<file path="config.mk">
export PLATFORM = asap7
export DESIGN_NAME = hwpe_stream_merge_buffered
export DESIGN_NICKNAME = d
export VERILOG_FILES = /design/src/rtl/hwpe_stream_merge_buffered.sv
export SDC_FILE = /design/constraint.sdc
export NUM_CORES = 1
export LEC_CHECK = 0
export ABC_CLOCK_PERIOD_IN_PS = 164
export BUFFER_PORTS_ARGS = -buffer_cell BUFx2_ASAP7_75t_R
export CAP_MARGIN = 20
export CORE_MARGIN = 3
export CORE_UTILIZATION = 39
export CORNER = BC
export DETAILED_ROUTE_END_ITERATION = 8
export MAX_ROUTING_LAYER = M5
export SYNTH_ARGS = -nofsm -noshare
export SYNTH_HDL_FRONTEND = slang
export SYNTH_SLANG_ARGS = --single-unit
</file>
<file path="constraint.sdc">
# times in ps, capacitances in fF
create_clock -name clk_i -period 164 [get_ports clk_i]
set_input_delay 32.8 -clock clk_i [delete_from_list [all_inputs] [get_ports clk_i]]
set_output_delay 32.8 -clock clk_i [all_outputs]
set_load 2 [all_outputs]
</file>
<file path="src/rtl/hwpe_stream_merge_buffered.sv">
// hwpe_stream_merge_buffered
// Merges NB_IN_STREAMS narrow streams into one wide stream. Each input has a
// private FIFO. Inputs may therefore arrive skewed in time, and each input's
// ready depends only on its own FIFO occupancy. The output presents the heads
// of all FIFOs side by side (input 0 in the LSBs). A merged word is valid only
// when every FIFO holds at least one entry, and a pop drains all FIFOs together.

module hwpe_stream_merge_buffered #(
  parameter int unsigned NB_IN_STREAMS = 2,
  parameter int unsigned DATA_WIDTH_IN = 32,
  parameter int unsigned FIFO_DEPTH    = 2
) (
  input  logic                                       clk_i,
  input  logic                                       rst_i,
  input  logic                                       clear_i,

  // Sink side: one narrow stream per input, packed with input 0 in the LSBs
  input  logic [NB_IN_STREAMS*DATA_WIDTH_IN-1:0]     push_data_i,
  input  logic [NB_IN_STREAMS*DATA_WIDTH_IN/8-1:0]   push_strb_i,
  input  logic [NB_IN_STREAMS-1:0]                   push_valid_i,
  output logic [NB_IN_STREAMS-1:0]                   push_ready_o,

  // Source side: merged wide stream
  output logic [NB_IN_STREAMS*DATA_WIDTH_IN-1:0]     pop_data_o,
  output logic [NB_IN_STREAMS*DATA_WIDTH_IN/8-1:0]   pop_strb_o,
  output logic                                       pop_valid_o,
  input  logic                                       pop_ready_i,

  // Per-input FIFO status
  output logic [NB_IN_STREAMS-1:0]                   empty_o,
  output logic [NB_IN_STREAMS-1:0]                   full_o
);

  localparam int unsigned STRB_W  = DATA_WIDTH_IN / 8;
  localparam int unsigned ENTRY_W = DATA_WIDTH_IN + STRB_W;
  localparam int unsigned PTR_W   = $clog2(FIFO_DEPTH);
  localparam int unsigned CNT_W   = PTR_W + 1;

  // A merged pop consumes one entry from every FIFO at once.
  logic pop_hs;

  assign pop_valid_o = &(~empty_o);
  assign pop_hs      = pop_valid_o & pop_ready_i;

  for (genvar i = 0; i < NB_IN_STREAMS; i++) begin : g_fifo
    logic [ENTRY_W-1:0] mem_q [FIFO_DEPTH];
    logic [PTR_W-1:0]   wptr_q, wptr_d;
    logic [PTR_W-1:0]   rptr_q, rptr_d;
    logic [CNT_W-1:0]   cnt_q,  cnt_d;
    logic               push_hs;
    logic [ENTRY_W-1:0] head;

    // Flags come straight from the registered count. This keeps ready free
    // of any combinational path from pop_ready_i or push_valid_i.
    assign full_o[i]       = (cnt_q == CNT_W'(FIFO_DEPTH));
    assign empty_o[i]      = (cnt_q == '0);
    assign push_ready_o[i] = ~full_o[i];
    assign push_hs         = push_valid_i[i] & ~full_o[i];

    // Next-state pointers and occupancy; clear overrides any handshake
    always_comb begin
      wptr_d = wptr_q;
      rptr_d = rptr_q;
      cnt_d  = cnt_q;
      if (clear_i) begin
        wptr_d = '0;
        rptr_d = '0;
        cnt_d  = '0;
      end else begin
        if (push_hs) wptr_d = wptr_q + PTR_W'(1);
        if (pop_hs)  rptr_d = rptr_q + PTR_W'(1);
        case ({push_hs, pop_hs})
          2'b10:   cnt_d = cnt_q + CNT_W'(1);
          2'b01:   cnt_d = cnt_q - CNT_W'(1);
          default: cnt_d = cnt_q;
        endcase
      end
    end

    // Control state: pointers and count, cleared asynchronously by reset
    always_ff @(posedge clk_i or posedge rst_i) begin
      if (rst_i) begin
        wptr_q <= '0;
        rptr_q <= '0;
        cnt_q  <= '0;
      end else begin
        wptr_q <= wptr_d;
        rptr_q <= rptr_d;
        cnt_q  <= cnt_d;
      end
    end

    // Storage is not reset; only entries between rptr and wptr are meaningful
    always_ff @(posedge clk_i) begin
      if (push_hs && !clear_i) begin
        mem_q[wptr_q] <= {push_strb_i[i*STRB_W +: STRB_W],
                          push_data_i[i*DATA_WIDTH_IN +: DATA_WIDTH_IN]};
      end
    end

    // The head stays fixed until a pop, because pushes only write behind it
    assign head = mem_q[rptr_q];
    assign pop_data_o[i*DATA_WIDTH_IN +: DATA_WIDTH_IN] = head[DATA_WIDTH_IN-1:0];
    assign pop_strb_o[i*STRB_W +: STRB_W]               = head[ENTRY_W-1:DATA_WIDTH_IN];
  end

endmodule

</file>
# == After elaboration in Yosys (flattened, before gate mapping) ==
# Memory sizes are Yosys's and may differ from the RTL's.
# Index checks and enable logic that the tools add are counted.
# totals
regBits,8
ramBits,144
inputBits,78
output_inout_bits,79
word_cells,55
n_memories,2
# classes
addsub,8
n_eq_ne,6
mux,16
bitwise_logic,6
reduce_logical,11
# memory_table
memory,depth,width,rd,rd_clocked_by_memory_dff,wr,line,source
g_fifo[0].mem_q,2,36,1,0,1,46,logic [ENTRY_W-1:0] mem_q [FIFO_DEPTH];
g_fifo[1].mem_q,2,36,1,0,1,46,
# op_table
cell,count
2-to-1 mux 1 bit,12
"equality test 2 bit, second input constant",4
case mux 2 bit (2 select lines),2
nonzero test 2 bit,3
nonzero test 3 bit,2
"adder 1 bit, second input constant",4
"adder 2 x 1 -> 2 bit, second input constant",2
"equality test 2 x 1 -> 1 bit, second input constant",2
zero test 2 bit,2
2-to-1 mux 2 bit,2
"subtractor 2 x 1 -> 2 bit, second input constant",2
bitwise AND 1 bit,3
logical AND 1 bit,2
NOT 1 bit,2
NOT 2 bit,1
AND reduction 2 bit,1
zero test 1 bit,1

# == Logic depth before layout (Yosys ltp) ==
# Gate-level depths: netlist (run 1).
# depth
depth_word,7
depth_mapped,6

# == Worst setup path before layout (run 1) ==
# No wires, ideal clock.
# synth_path
path_kind,flip-flop to flip-flop
from,reg g_fifo[0].cnt_q[0]
to,mem g_fifo[0].mem_q[0][16] (netlist name)
arrival_ps,158.6
required_time_ps,149.0
setup_slack_ps,-9.6
stages_incl_launch_ff,7
n_path_buf,2
period_less_slack_ps,173.6
cell_sequence,DFFASRHQNx1 INVx2 OA211x2 BUFx6f NAND2x2 BUFx6f AO21x2
# synth_between
elab_chain_len,6
# synth_lines
element,line,source
"start, declared",49,"logic [CNT_W-1:0] cnt_q, cnt_d;"
"start signal, assigned",89,cnt_q <= cnt_d;
equality test 2 bit,55,assign full_o[i] = (cnt_q == CNT_W'(FIFO_DEPTH));
NOT 1 bit,58,assign push_hs = push_valid_i[i] & ~full_o[i];
bitwise AND 1 bit,58,
logical AND 1 bit,95,if (push_hs && !clear_i) begin
2-to-1 mux 1 bit,95,
2-to-1 mux 1 bit (implied by the code),96,"mem_q[wptr_q] <= {push_strb_i[i*STRB_W +: STRB_W],"
"end, declared",46,
# No other way between the ends.

# == Worst setup path in the final report (run 1) ==
# layout_path
from,reg g_fifo[1].rptr_q
to,out pop_data_o[43]
# layout_between
elab_chain_len,1
# layout_lines
element,line,source
"start, declared",48,"logic [PTR_W-1:0] rptr_q, rptr_d;"
"start signal, assigned",88,rptr_q <= rptr_d;
memory read (2 x 36 bit),-,
"end, declared",24,"output logic [NB_IN_STREAMS*DATA_WIDTH_IN-1:0] pop_data_o,"
# No other way between the ends.

==> flow_metrics.py, run 1 <==
metrics = {
    "placement": {
        "gp_congestion": 0.560,
        "io_buffer_count": 156,
        "place_hpwl_um": 1760,
        "postPlaceCellArea_um2": 116,
    },
    "route": {
        "wl_per_cell_um": 2.12,
        "dr_total_vias": 8000,
        "drt_iter0_drc": 125,
        "postRouteAntennaNets": 0,
        "routed-wl-m4_um": 273,
        "drc": 0,
        "routed-wl-m3_um": 1230,
        "m2Wirelength_um": 1050,
        "wl_um": 2680,
        "via_per_inst": 6.31,
        "firstDrtPassIters": 4,
    },
    "power_and_ir_drop": {
        "p_int_w": 0.00382,
        "p_sw_share_pct": 30.9,
        "ir_drop_mv": 15.6,
        "p_total_w": 0.00553,
        "p_seq_share_pct": 40.9,
        "pwr-share-clk_pct": 25.7,
        "power_density_nw_per_um2": 40200,
        "p_leak_nw": 91.3,
        "pwr-share-comb_pct": 33.4,
        "p_switching_w": 0.00171,
    },
    "critical_path": {
        "critPathLaunchType": "flip-flop",
        "cp_data_arrival_time_ps": 199,
        "crit_required_ps": 131,
        "cp-end-kind": "output port",
        "r2r_slack_ps": -22,
        "path_max_fanout": 12,
        "worstSetupPathType": "reg2out",
    },
    "global_routing": {
        "gr-total-overflow": 0,
        "grt_pass1_vias": 7212,
        "grt_pass1_wl_um": 3770,
        "grt_usage_pct": 7.86,
        "grt_max_degree": 41,
    },
    "sta": {
        "rsz0062_at_grt": "true",
        "slew_headroom_pct": 78.8,
        "fin_ws_ps": -68.0,
        "clock_skew_ps": 4.36,
        "fin_setup_tns_ps": -6801,
        "period_needed_ps": 232,
        "final_hold_viol_count": 0,
        "slew_violations": 0,
        "worst_pin_slew_ps": 68.0,
        "timing.fmax_mhz": 4310,
        "setup_viol": 227,
        "period_share_pct": 141,
        "hold-worst-slack_ps": 0.931,
    },
    "finish": {
        "final_nets": 1216,
        "antenna_cells": 0,
        "utilization_pct": 55.0,
        "layout_common_cells": "BUFx2, INVx1, AND3x1, DFFHQNx1, AO21x1",
        "drive_gt1_share_pct": 41.8,
        "final_area_um2": 138,
        "nFillCells": 1337,
        "syn2layout_area_growth_pct": 37.4,
        "mostFrequentLayoutCell": "BUFx2",
    },
    "synth": {
        "yosys.area_share.adder_pct": 0,
        "synth_seq_cells": 152,
        "synth_simple_gate_area_share_pct": 20.8,
        "postSynthCellCount": 837,
        "synth_area_um2": 100,
        "ys_types": 20,
        "synth_comb_area_leader": "compound AO/OA/AOI/OAI gates",
        "synth-xor-area-share_pct": 0.960,
        "synth_compound_area_share_pct": 21.4,
        "synth.avg_cell_area_um2": 0.120,
        "ys_seq_area_share_pct": 44.9,
        "yosys_warnings": 1,
    },
    "floorplanning": {
        "num_rows": 58,
        "dieArea_um2": 485,
        "start_util_pct": 40.0,
        "pin_count": 157,
        "die_h_um": 22.0,
        "die_w_um": 22.0,
        "core_um2": 250,
    },
    "job": {
        "maxCapViolations": 0,
    },
    "hold_path": {
        "hp-class": "in2reg",
    },
    "status": {
        "status": "finished with violations",
        "violations": "setup timing",
    },
    "clock_tree": {
        "clock_sinks": 152,
        "clock_latency_ps": 63,
        "cts_made_buffers": 17,
        "clk_pin_slew_worst_paths_ps": 18,
        "clockBufferDepth": 2,
        "cts_max_level": 4,
        "cts_tree": "done",
        "root_buffer": "BUFx4",
    },
}
through the flow:
stage | setup WS [ps] | instances
after floorplan | -9.53 | 844
after global placement | -2.54 | 1107
after detailed placement | -2.90 | 1107
after CTS | -66.7 | 1223
after global routing | -75.2 | 1267
final | -68.0 | 1267
Yosys cell counts:
master	n	share of area, %
INVx1	151	6.6
AND3x1	146	13
DFFHQNx1	144	42
AO21x1	142	12
OA21x2	79	8.0
NAND2x1	78	6.8
BUFx2	30	2.2
BUFx3	20	1.7
BUFx6f	8	1.2
DFFASRHQNx1	8	3.0
AND2x2	7	0.61
AO21x2	4	0.41
NOR2x1	4	0.35
XNOR2x2	4	0.64
INVx2	3	0.17
AOI211x1	2	0.35
NAND2x2	2	0.29
OA211x2	2	0.23
XOR2x2	2	0.32
TIEHIx1	1	0.044
repair_timing:
action,4_1_cts,5_1_grt
hold endpoints to repair,154,2
pin swaps,1,88
hold buffers,77,1
gates cloned,0,25
endpoints found under the setup margin,81,225
gates resized for setup,47,100
setup buffers,7,18
registers in the layout, summed over array words and instances, names as in the netlist:
| name | count |
|---|---|
| g_fifo.rptr_q | 2 |
| g_fifo.cnt_q | 4 |
| g_fifo.mem_q | 144 |
| g_fifo.wptr_q | 2 |
worst max-delay path: stages (launching register included):
cell,delay (ps)
DFFASRHQNx1,46
BUFx6f,20
BUFx6f,21
NAND2x1,11
OA21x2,17
BUFx2,15
cells by family (layout without fill, tap and decap cells):
kind of cell,count (synthesis),in the layout
AND/OR/NAND/NOR,237,237
AO/OA/AOI/OAI,229,229
buffers and inverters,212,519
flip-flops,152,152
XOR/XNOR,6,6
other,1,8
power groups by stage:
stage          logic (W)  registers (W)  clock network, W
2_1_floorplan    0.00124        0.00230                 0
3_3_place_gp     0.00166        0.00231                 0
3_5_place_dp     0.00166        0.00231                 0
4_1_cts          0.00177        0.00227           0.00143
5_1_grt          0.00195        0.00228           0.00148
6_report         0.00185        0.00226           0.00142
per-layer routing:
| metal | vias to the layer above | part of all wire [%] | GRT usage, % |
|---|---|---|---|
| M1 | 3282 | - | - |
| M2 | 4237 | 39 | 12.8 |
| M3 | 372 | 46 | 11.4 |
| M4 | 109 | 10 | 3.41 |
| M5 | 0 | 4.7 | 2.04 |
| M6 | 0 | 0 | - |
| M7 | - | 0 | - |
path summary, 6_finish.rpt:
| check | from | endpoint | depth (start not counted) |
|---|---|---|---|
| worst min register to register | g_fifo[1].mem_q[1][4] | g_fifo[1].mem_q[1][4] | 2 |
| worst min-delay path | push_data_i[6] | g_fifo[0].mem_q[1][6] | 4 |
| max in group asynchronous | rst_i | g_fifo[1].wptr_q | 4 |
| min in group asynchronous | rst_i | g_fifo[1].cnt_q[1] | 4 |
| worst max register to register | g_fifo[1].cnt_q[0] | g_fifo[1].mem_q[1][17] | 8 |
| worst max-delay path | g_fifo[1].rptr_q | pop_data_o[43] | 5 |
area by class of cell:
type	count	area (um2)	area share, %
multi-input cells	472	43.9	31.9
tie cells	8	0.350	0.254
clock buffers	19	3.88	2.82
inverters	154	6.90	5.01
well taps	116	3.38	2.46
clock inverters	13	2.74	1.99
repair buffers	333	31.6	22.9
flip-flops and latches	152	45.0	32.7
Power figures use the tool's default switching activity.
==> run 2: changes to the inputs <==
MAX_ROUTING_LAYER = not set   (was M5)
==> flow_metrics.py, run 2 (synthesis results as in run 1) <==
metrics = {
    "critical_path": {
        "ff2ff_path_depth": 8,
        "cp-end-kind": "output port",
        "cp_data_arrival_time_ps": 197,
        "r2r_slack_ps": -23,
        "worstSetupPathType": "reg2out",
        "crit_chain": "BUFx6f -> BUFx6f -> NAND2x1 -> OA21x2 -> BUFx2",
        "r2r-end": "g_fifo[0].mem_q[1][26]",
        "crit_slowest_cell": "DFFASRHQNx1",
        "crit_path_max_incr_delay_ps": 46,
        "path_max_fanout": 12,
        "r2r-start": "g_fifo[0].cnt_q[0]",
        "cp_common_cell": "BUFx6f",
        "critPathLaunchType": "flip-flop",
        "crit_required_ps": 131,
    },
    "hold_path": {
        "worstHoldPathCells": 4,
        "hold_start": "push_data_i[4]",
        "min_to": "g_fifo[0].mem_q[0][4]",
        "hp-class": "in2reg",
    },
    "finish": {
        "stdcell_count": 1275,
        "final_nets": 1224,
        "drive_gt1_share_pct": 43.8,
        "syn2layout_area_growth_pct": 40.7,
        "reg_top3": "g_fifo.mem_q x144, g_fifo.cnt_q x4",
        "regMostFlops": "g_fifo.mem_q",
        "mostFrequentLayoutCell": "BUFx2",
        "multi_input_area_um2": 45.0,
        "largest_reg_flops": 144,
        "final-seq-area_um2": 45.0,
        "layout_common_cells": "BUFx2, INVx1, AND3x1, DFFHQNx1, AO21x1",
        "nFillCells": 1309,
        "antenna_cells": 0,
    },
    "sta": {
        "clock_skew_ps": 3.97,
        "fin_ws_ps": -66.2,
        "setup_viol": 177,
        "timing.fmax_mhz": 4340,
        "worst_pin_slew_ps": 86.0,
        "hold-worst-slack_ps": 3.14,
        "rsz0062_at_grt": "true",
        "fin_setup_tns_ps": -6197,
        "final_hold_viol_count": 0,
        "slew_headroom_pct": 73.1,
        "slew_violations": 0,
        "period_share_pct": 140,
        "period_needed_ps": 230,
    },
    "global_routing": {
        "grt_usage_pct": 6.14,
        "gr-total-overflow": 0,
        "grt_max_degree": 53,
        "grt_pass1_vias": 7353,
        "grt_pass1_wl_um": 3810,
    },
    "floorplanning": {
        "core_um2": 250,
        "pin_count": 157,
        "die_h_um": 22.0,
        "dieArea_um2": 485,
        "die_w_um": 22.0,
        "start_util_pct": 40.0,
        "num_rows": 58,
    },
    "job": {
        "maxCapViolations": 0,
    },
    "placement": {
        "place_hpwl_um": 1800,
        "gp_congestion": 0.519,
        "place_ws_ps": -8.02,
        "io_buffer_count": 156,
        "post-place-cells": 1116,
    },
    "clock_tree": {
        "clk_pin_slew_worst_paths_ps": 14,
        "clock_sinks": 152,
        "cts_made_buffers": 17,
        "clock_latency_ps": 62,
        "root_buffer": "BUFx4",
        "clockBufferDepth": 2,
        "cts_max_level": 4,
        "cts_tree": "done",
    },
    "route": {
        "m2Wirelength_um": 988,
        "routed-wl-m4_um": 311,
        "drt_iter0_drc": 173,
        "firstDrtPassIters": 4,
        "dr_total_vias": 8057,
        "postRouteAntennaNets": 0,
        "drc": 0,
        "wl_per_cell_um": 2.08,
        "via_per_inst": 6.32,
        "wl_um": 2660,
        "routed-wl-m3_um": 1200,
    },
    "status": {
        "status": "finished with violations",
        "violations": "setup timing",
    },
    "power_and_ir_drop": {
        "ir_drop_mv": 11.7,
        "p_leak_nw": 95.9,
        "power_density_nw_per_um2": 41200,
    },
}
==> run 2: per-layer routing <==
metal / track usage (%) / vias to the layer above / part of all wire (%)
M7: 0 / - / 0
M5: 2.68 / 2 / 6.0
M4: 3.52 / 123 / 12
M6: 0 / 0 / 0
M2: 12.6 / 4225 / 37
M1: - / 3298 / -
M3: 11.4 / 409 / 45
==> run 2: worst max-delay path, delay by kind of cell (launching register included) <==
kind / cells / cell delay (ps)
buffers and inverters: 3 / 54
flip-flops: 1 / 46
AO/OA/AOI/OAI: 1 / 17
AND/OR/NAND/NOR: 1 / 11
==> run 2: cell type report <==
cell class | count | area share [%]
Multi-Input combinational cell | 472 | 31.9
Clock buffer | 21 | 3.37
Tie cell | 8 | 0.248
Tap cell | 116 | 2.40
Inverter | 154 | 4.85
Sequential cell | 152 | 31.9
Clock inverter | 11 | 1.39
Timing Repair Buffer | 341 | 23.9
==> run 2: how the worst max path moves through the flow <==
stage	start	endpoint	cells past startpoint
finish	g_fifo[1].rptr_q	pop_data_o[37]	5
global route	g_fifo[1].rptr_q	pop_data_o[37]	5
CTS	g_fifo[1].rptr_q	pop_data_o[56]	5
detailed placement	push_valid_i[0]	g_fifo[0].mem_q[1][26]	5
global placement	push_valid_i[0]	g_fifo[0].mem_q[1][26]	5
floorplan	g_fifo[0].cnt_q[0]	g_fifo[0].mem_q[0][16]	6
==> run 2: what timing repair did <==
item	4_1_cts	5_1_grt
setup endpoints to repair	81	172
setup buffers	8	11
pin swaps	9	64
cloned	1	19
endpoints found under the hold margin	154	19
hold buffers	77	11
resized for setup	94	78
==> run 2: metrics by stage <==
stage | utilization, % | power (W) | area [um2]
floorplan | - | 0.00354 | 101
global placement | 46.8 | 0.00398 | 117
detailed placement | 46.8 | 0.00399 | 117
CTS | 53.5 | 0.00572 | 134
global route | 56.3 | 0.00599 | 141
finish | 56.3 | 0.00581 | 141
==> run 2: power by group <==
group	switching (W)	internal, W
Sequential	0.000202	0.00208
Clock	0.000677	0.000892
Combinational	0.000856	0.00110
==> run 3: changes to the inputs <==
CORE_UTILIZATION = 45   (was 39)
PLACE_DENSITY = 0.7   (was not set)
==> flow_metrics.py, run 3 (synthesis results as in run 1) <==
metrics = {
    "finish": {
        "mostFrequentLayoutCell": "BUFx2",
        "layout_common_cells": "BUFx2, INVx1, AND3x1, DFFHQNx1, AO21x1",
        "syn2layout_area_growth_pct": 41.6,
        "final_nets": 1239,
        "nFillCells": 1045,
        "reg_top3": "g_fifo.mem_q x144, g_fifo.cnt_q x4",
        "regMostFlops": "g_fifo.mem_q",
        "stdcell_count": 1282,
        "antenna_cells": 0,
        "final_area_um2": 142,
        "largest_reg_flops": 144,
        "drive_gt1_share_pct": 43.1,
    },
    "critical_path": {
        "r2r-start": "g_fifo[0].cnt_q[0]",
        "cp-endpoint": "pop_data_o[54]",
        "crit_path_max_incr_delay_ps": 45,
        "r2r-end": "g_fifo[0].mem_q[1][26]",
        "path_delay_family": "buffers and inverters",
        "cp_common_cell": "BUFx6f",
        "path_max_fanout": 13,
        "critPathLaunchType": "flip-flop",
        "crit_chain": "BUFx6f -> BUFx6f -> NAND2x1 -> OA21x2 -> BUFx2",
        "crit_slowest_cell": "DFFASRHQNx1",
        "r2r_slack_ps": -21,
        "crit_start": "g_fifo[1].rptr_q",
        "crit_buf_inv": 3,
        "crit_required_ps": 131,
        "ff2ff_path_depth": 7,
        "worstSetupPathType": "reg2out",
        "worst-path-stages": 5,
        "cp-end-kind": "output port",
        "cp_data_arrival_time_ps": 200,
    },
    "clock_tree": {
        "clock_latency_ps": 62,
        "root_buffer": "BUFx4",
        "clk_pin_slew_worst_paths_ps": 16,
        "clockBufferDepth": 2,
        "cts_tree": "done",
        "cts_max_level": 4,
        "cts_made_buffers": 17,
        "clock_sinks": 152,
    },
    "sta": {
        "clock_skew_ps": 3.62,
        "slew_headroom_pct": 79.3,
        "period_needed_ps": 232,
        "slew_violations": 0,
        "timing.fmax_mhz": 4300,
        "period_share_pct": 142,
        "fin_ws_ps": -68.3,
        "final_hold_viol_count": 0,
        "setup_viol": 226,
        "rsz0062_at_grt": "true",
        "worst_pin_slew_ps": 66.1,
    },
    "route": {
        "drt_iter0_drc": 140,
        "dr_total_vias": 8291,
        "wl_per_cell_um": 2.10,
        "via_per_inst": 6.47,
        "firstDrtPassIters": 4,
        "m2Wirelength_um": 909,
        "routed-wl-m4_um": 347,
        "routed-wl-m3_um": 1270,
        "wl_um": 2690,
        "drc": 0,
        "postRouteAntennaNets": 0,
    },
    "power_and_ir_drop": {
        "p_total_w": 0.00590,
        "power_density_nw_per_um2": 41600,
        "ir_drop_mv": 12.2,
        "p_leak_nw": 97.8,
    },
    "status": {
        "status": "finished with violations",
        "violations": "setup timing",
    },
    "placement": {
        "post-place-cells": 1109,
        "io_buffer_count": 156,
        "place_hpwl_um": 1740,
        "postPlaceCellArea_um2": 117,
        "place_ws_ps": -9.72,
        "gp_congestion": 0.531,
    },
    "floorplanning": {
        "die_w_um": 20.9,
        "core_um2": 217,
        "die_h_um": 20.9,
        "start_util_pct": 46.3,
        "num_rows": 54,
        "pin_count": 157,
        "dieArea_um2": 438,
    },
    "global_routing": {
        "gr-total-overflow": 0,
        "grt_pass1_vias": 7296,
        "grt_pass1_wl_um": 3690,
        "grt_usage_pct": 6.55,
        "grt_max_degree": 39,
    },
    "job": {
        "maxCapViolations": 0,
    },
    "hold_path": {
        "hp-class": "in2reg",
    },
}
-- run 3: layout make-up --
type                       count  area (um2)  share of cell area, %
tap                          108        3.15                   2.22
tie                            8       0.350                  0.247
inverter                     154        6.87                   4.84
multi-input combinational    473        44.2                   31.1
sequential                   152        45.0                   31.7
clock buffer                  24        5.82                   4.10
timing repair buffer         355        35.1                   24.8
clock inverter                 8        1.36                  0.956
-- run 3: what timing repair did --
item	CTS	global route
resized for setup	44	105
pin swaps	18	70
hold endpoints to repair	153	0
gates cloned	2	29
setup buffers	13	22
endpoints found under the setup margin	83	205
hold buffers	76	0
-- run 3: metrics by stage --
stage	utilization, %	setup TNS [ps]	hold WS, ps
global route	65.5	-8206	0.296
detailed placement	54.0	-621	43.1
finish	65.5	-6864	2.27
floorplan	-	-850	30.1
global placement	54.0	-462	43.7
CTS	61.3	-5252	1.36
-- run 3: worst min path at each step --
stage / startpoint / end / slack, ps / cells after the start
after floorplan: rst_i / g_fifo[0].cnt_q[0] / 30 / 1
after global placement: rst_i / g_fifo[0].cnt_q[1] / 44 / 2
after detailed placement: rst_i / g_fifo[0].cnt_q[1] / 43 / 2
after CTS: rst_i / g_fifo[1].cnt_q[1] / 1 / 4
after global routing: push_data_i[6] / g_fifo[0].mem_q[0][6] / 0.3 / 4
final: push_data_i[7] / g_fifo[0].mem_q[0][7] / 2 / 4
-- run 3: power breakdown --
part / switching (W) / internal (W)
logic: 0.000861 / 0.00106
registers: 0.000191 / 0.00208
clock network: 0.000643 / 0.00107
-- run 3: layer usage --
layer  global-route usage [%]  vias up  part of all wire [%]
M1                          -     3329                     -
M7                          0        -                     0
M3                       12.6      544                    47
M4                       3.77      119                    13
M2                       12.8     4297                    34
M5                       2.96        2                   5.9
M6                          0        0                     0
-- run 3: worst register-to-register path: stages (launching register included) --
cell	delay, ps
DFFASRHQNx1	43
BUFx3	16
INVx2	6
OA211x2	31
BUFx3	21
NAND2x2	19
BUFx6f	21
OA21x2	19
